$ cat config.mk
export PLATFORM = ihp-sg13g2
export DESIGN_NAME = lock_actuator_ctrl
export DESIGN_NICKNAME = d
export VERILOG_FILES = /design/src/rtl/lock_actuator_ctrl.sv
export SDC_FILE = /design/constraint.sdc
export NUM_CORES = 1
export LEC_CHECK = 0
export BUFFER_PORTS_ARGS = -buffer_cell sg13g2_buf_2
export CAP_MARGIN = 10
export CORE_AREA = 25 25 88 91
export DETAILED_ROUTE_END_ITERATION = 10
export DIE_AREA = 0 0 113 116
export GPL_TIMING_DRIVEN = 1
export PLACE_DENSITY = 0.52
export SKIP_CTS_REPAIR_TIMING = 1
export SYNTH_ARGS = -nofsm -noshare
export SYNTH_HDL_FRONTEND = slang
export SYNTH_SLANG_ARGS = --single-unit
$ cat constraint.sdc
create_clock -name clk -period 0.95 [get_ports clk]
set_clock_uncertainty 0.05 [all_clocks]
set_input_delay 0 -clock clk [delete_from_list [all_inputs] [get_ports clk]]
set_output_delay 0 -clock clk [all_outputs]
set_load 0.01 [all_outputs]
$ cat src/rtl/lock_actuator_ctrl.sv
// rtl/lock_actuator_ctrl.sv - code-verdict driven lock actuator with unlock window and failure lockout
module lock_actuator_ctrl #(
    parameter int UNLOCK_CYCLES  = 16,
    parameter int LOCKOUT_CYCLES = 64,
    parameter int MAX_FAILS      = 3
) (
    input  logic                             clk,
    input  logic                             rst,
    input  logic                             verdict_valid,
    input  logic                             verdict_match,
    output logic                             verdict_ready,
    input  logic                             relock,
    output logic                             unlock,
    output logic                             lockout,
    output logic                             alarm,
    output logic [$clog2(MAX_FAILS+1)-1:0]   fail_count
);

    localparam int FW   = $clog2(MAX_FAILS + 1);
    localparam int TMAX = (UNLOCK_CYCLES > LOCKOUT_CYCLES) ? UNLOCK_CYCLES : LOCKOUT_CYCLES;
    localparam int TW   = $clog2(TMAX + 1);

    localparam logic [FW-1:0] FAIL_LAST    = FW'(MAX_FAILS - 1);
    localparam logic [FW-1:0] FAIL_MAX     = FW'(MAX_FAILS);
    localparam logic [TW-1:0] UNLOCK_LOAD  = TW'(UNLOCK_CYCLES);
    localparam logic [TW-1:0] LOCKOUT_LOAD = TW'(LOCKOUT_CYCLES);

    typedef enum logic [1:0] {
        ST_LOCKED   = 2'd0,
        ST_UNLOCKED = 2'd1,
        ST_LOCKOUT  = 2'd2
    } state_t;

    state_t          state, state_next;
    logic [TW-1:0]   timer, timer_next;
    logic [FW-1:0]   fail_next;
    logic            unlock_next, lockout_next, alarm_next;
    logic            accept;

    // Only a LOCKED, non-reset block takes verdicts; anything else is dropped.
    assign verdict_ready = (state == ST_LOCKED) && !rst;
    assign accept        = verdict_valid && verdict_ready;

    // State, timer and registered outputs; reset aborts any open window.
    always_ff @(posedge clk) begin
        if (rst) begin
            state      <= ST_LOCKED;
            timer      <= '0;
            fail_count <= '0;
            unlock     <= 1'b0;
            lockout    <= 1'b0;
            alarm      <= 1'b0;
        end else begin
            state      <= state_next;
            timer      <= timer_next;
            fail_count <= fail_next;
            unlock     <= unlock_next;
            lockout    <= lockout_next;
            alarm      <= alarm_next;
        end
    end

    // Next-state, timer and failure-count logic; outputs derive from the next state.
    always_comb begin
        state_next = state;
        timer_next = timer;
        fail_next  = fail_count;
        case (state)
            ST_LOCKED: begin
                timer_next = '0;
                if (accept) begin
                    if (verdict_match) begin
                        state_next = ST_UNLOCKED;
                        fail_next  = '0;
                        timer_next = UNLOCK_LOAD;
                    end else if (fail_count == FAIL_LAST) begin
                        state_next = ST_LOCKOUT;
                        fail_next  = FAIL_MAX;
                        timer_next = LOCKOUT_LOAD;
                    end else begin
                        fail_next  = fail_count + FW'(1);
                    end
                end
            end
            ST_UNLOCKED: begin
                // Timer value N means N open cycles remain including this one.
                if (relock || timer <= TW'(1)) begin
                    state_next = ST_LOCKED;
                    timer_next = '0;
                end else begin
                    timer_next = timer - TW'(1);
                end
            end
            ST_LOCKOUT: begin
                if (timer <= TW'(1)) begin
                    state_next = ST_LOCKED;
                    timer_next = '0;
                    fail_next  = '0;
                end else begin
                    timer_next = timer - TW'(1);
                end
            end
            default: begin
                state_next = ST_LOCKED;
                timer_next = '0;
                fail_next  = '0;
            end
        endcase
        unlock_next  = (state_next == ST_UNLOCKED);
        lockout_next = (state_next == ST_LOCKOUT);
        alarm_next   = (state_next == ST_LOCKOUT) && (state != ST_LOCKOUT);
    end

endmodule

==> results.yml <==
run_status:
  run_status: "finished, violations left"
  failed_checks: "setup timing"
global_route:
  grt_max_degree: 9
  globalRoutemetal2Util_pct: 6.33
  grt_util_metal3_pct: 3.56
  metal4_usage_pct: 0
  grt.total_usage_pct: 2.40
  grt_overflow: 0
  grt.busiest_layer: "Metal2"
  grt_pass1_vias: 583
  antenna_found_initial: 0
  grt_first_pass_wirelength_um: 3430
pwr:
  pwr_density_cell_nw_per_um2: 626
  pwr-share-clk_pct: 19.5
  cellInternalPower_mw: 0.797
  part_of_the_total_power_dissipated_in_sequential_elements_pct: 72.6
  worst_ir_drop_vdd_mv: 4.30
  net_sw_share_pct: 16.6
  power.share.combinational_pct: 7.8
  power.total_mw: 0.955
  power.leakage_nw: 158
  net-switching-power_mw: 0.158
layout:
  syn2layout_area_growth_pct: 25.5
  nNetsFinal: 121
  insertedDiodeCount: 0
  layout_commonest_cell: "sg13g2_buf_1"
  fin_util_pct: 38.1
  layout-drive-gt1-share_pct: 25.2
  n_fill_cell: 276
  commonest_cells_after_routing_fill_and_taps_aside: "sg13g2_buf_1, sg13g2_buf_2, sg13g2_tiehi"
  design_area_um2: 1530
route:
  mean_routed_wirelength_per_cell_um: 19.8
  dr.pass1.iters: 4
  dr_wl_metal4_um: 66
  drt-vias-per-instance: 5.40
  detail-route-antenna-nets: 0
  drcViolationCount: 0
  detailroute.via_count: 621
  metal3_wirelength_um: 945
  detailedRoute.firstIterationViolations: 51
  metal2Wirelength_um: 1270
  drt_wl_total_um: 2280
hold_path:
  hold_path_class: "input port to flop"
die:
  rows: 17
  floorplan.io_pins: 11
  chipHeight_um: 116
  placeableCoreArea_um2: 4010
  die_width_um: 113
  initial_core_util_pct: 30.3
  die-area_um2: 13100
  tapCellCount: 0
synthesis:
  synth_compound_gate_area_share_pct: 13.0
  dominant_combinational_cell_family_by_area_after_synthesis: "simple AND/OR/NAND/NOR gates"
  postSynthCellCount: 72
  synth.area.mux_share_pct: 0
  area_fraction_in_and_or_nand_and_nor_cells_after_synthesis_pct: 26.0
  synth.yosys.warnings: 1
  yosys.area_share.xor_xnor_pct: 2.39
  cell_area_synth_um2: 1220
  synth_cell_type_count: 22
  synth.avg_cell_area_um2: 16.9
  yosysSeqAreaShare_pct: 48.4
  synth_seq_cells: 12
sta:
  final_min_period_over_clock_period_pct: 105
  rsz0062_at_grt: "true"
  hold_viol: 0
  timing.max_slew.rel_slack_pct: 93.8
  fin_ws_ps: -50.0
  timing.final.crit_period_ps: 1000
  final_slew_viol_count: 0
  totalNegativeSetupSlack_ps: -50.0
  number_of_max_fanout_violations_in_the_final_report: 0
  maxClockFrequency_mhz: 1000
  slew_of_the_pin_with_the_lowest_slew_margin_ps: 157
  finalSetupViolCount: 1
flow_run:
  maxCapViolCount: 0
setup_path:
  crit_fanout: 4
  path_buf_inv: 0
  end_kind: "flop"
  crit_path_max_incr_delay_ps: 260
  worstPathCellList: "or4_1 > xor2_1 > o21ai_1 > a21o_1"
  crit_path_start_kind: "flop"
  crit_family: "simple AND/OR/NAND/NOR gates"
  worst_ep_required_time_ps: 960
  cp_data_arrival_time_ps: 1010
  worstSetupPathType: "flop to flop"
  critPathSlowestCell: "sg13g2_or4_1"
clock_tree:
  clock_latency_ps: 170
  tritoncts: "built"
  max-clock-path-buffers: 2
  cts.reportedPaths.clkPinSlew_ps: 70
  tritoncts.num_buffers: 3
  clock-sinks: 12
  ctsRootBufferMaster: "sg13g2_buf_2"
  clock_tree.htree_level_count: 1
place:
  place_worst_setup_slack_ps: -20.7
  placement_stage_cell_area_um2: 1380
  globalplace.congestion: 0.482
  buffer_ports.inserted: 10
  post-dp-hpwl_um: 1660
-- worst register-to-register path, delay by kind of cell (launching register included) --
family | cells | stage delay [ps]
and+or+nand+nor | 1 | 260
AOI/OAI and AO/OA | 2 | 240
DFF | 1 | 200
xor gates and xnor gates | 1 | 140
-- area by class of cell --
type | instances | area [um^2] | share of cell area, %
Inverter | 5 | 27.2 | 1.78
Sequential cell | 12 | 597 | 39.1
Clock buffer | 4 | 34.5 | 2.26
Timing Repair Buffer | 30 | 249 | 16.3
Multi-Input combinational cell | 52 | 532 | 34.8
Tie cell | 12 | 87.1 | 5.71
-- Yosys cell counts (all sizes together) --
library cell | number | share of area (%)
and3 | 1 | 1.0
inv | 5 | 2.2
nand2 | 7 | 4.2
nor2 | 9 | 5.4
nor3 | 4 | 3.6
dfrbpq | 12 | 48
tiehi | 1 | 0.60
a21oi | 5 | 3.7
o21ai | 7 | 5.2
nand3 | 4 | 3.0
or4 | 1 | 1.2
nor4 | 2 | 2.7
xor2 | 2 | 2.4
a22oi | 1 | 0.89
nor2b | 2 | 1.8
and2 | 1 | 0.90
a21o | 3 | 3.1
nand2b | 3 | 2.2
buf | 2 | 7.5
-- cell families (layout without fill, tap and decap cells) --
group | Yosys count | in the layout
xor gates and xnor gates | 2 | 2
AOI/OAI and AO/OA | 16 | 16
buffers and inverters | 7 | 39
DFF | 12 | 12
and+or+nand+nor | 34 | 34
other | 1 | 12
-- power by group through the flow --
stage | logic (mW) | clock network (mW) | registers, mW
global placement | 0.0626 | 0 | 0.709
detailed placement | 0.0634 | 0 | 0.709
floorplan | 0.0420 | 0 | 0.709
global route | 0.0846 | 0.216 | 0.691
finish | 0.0749 | 0.186 | 0.694
CTS | 0.0638 | 0.196 | 0.692
-- registers in the layout (all words and copies together), names as in the netlist --
register / cells
state: 2
alarm: 1
fail_count: 2
timer: 7
-- routing by layer --
| layer | vias to the layer above | share of wire (%) |
|---|---|---|
| Metal4 | 0 | 2.9 |
| Metal5 | - | 0 |
| Metal1 | 327 | - |
| Metal2 | 280 | 56 |
| Metal3 | 14 | 41 |
-- worst paths after layout --
path | startpoint | slack (ps) | cells after the start | to
setup / recovery | timer[0] | -50 | 4 | timer[4]
hold / removal | relock | 20 | 3 | timer[6]
setup reg to reg | timer[0] | -50 | 4 | timer[4]
hold reg to reg | state[1] | 260 | 1 | state[0]
-- per-stage QoR --
step,instances,hold WS [ps]
final,115,21.0
after global routing,115,23.3
after CTS,106,-51.0
after detailed placement,102,144
after global placement,102,139
after floorplan,83,-14.1
Power figures use the tool's default switching activity.
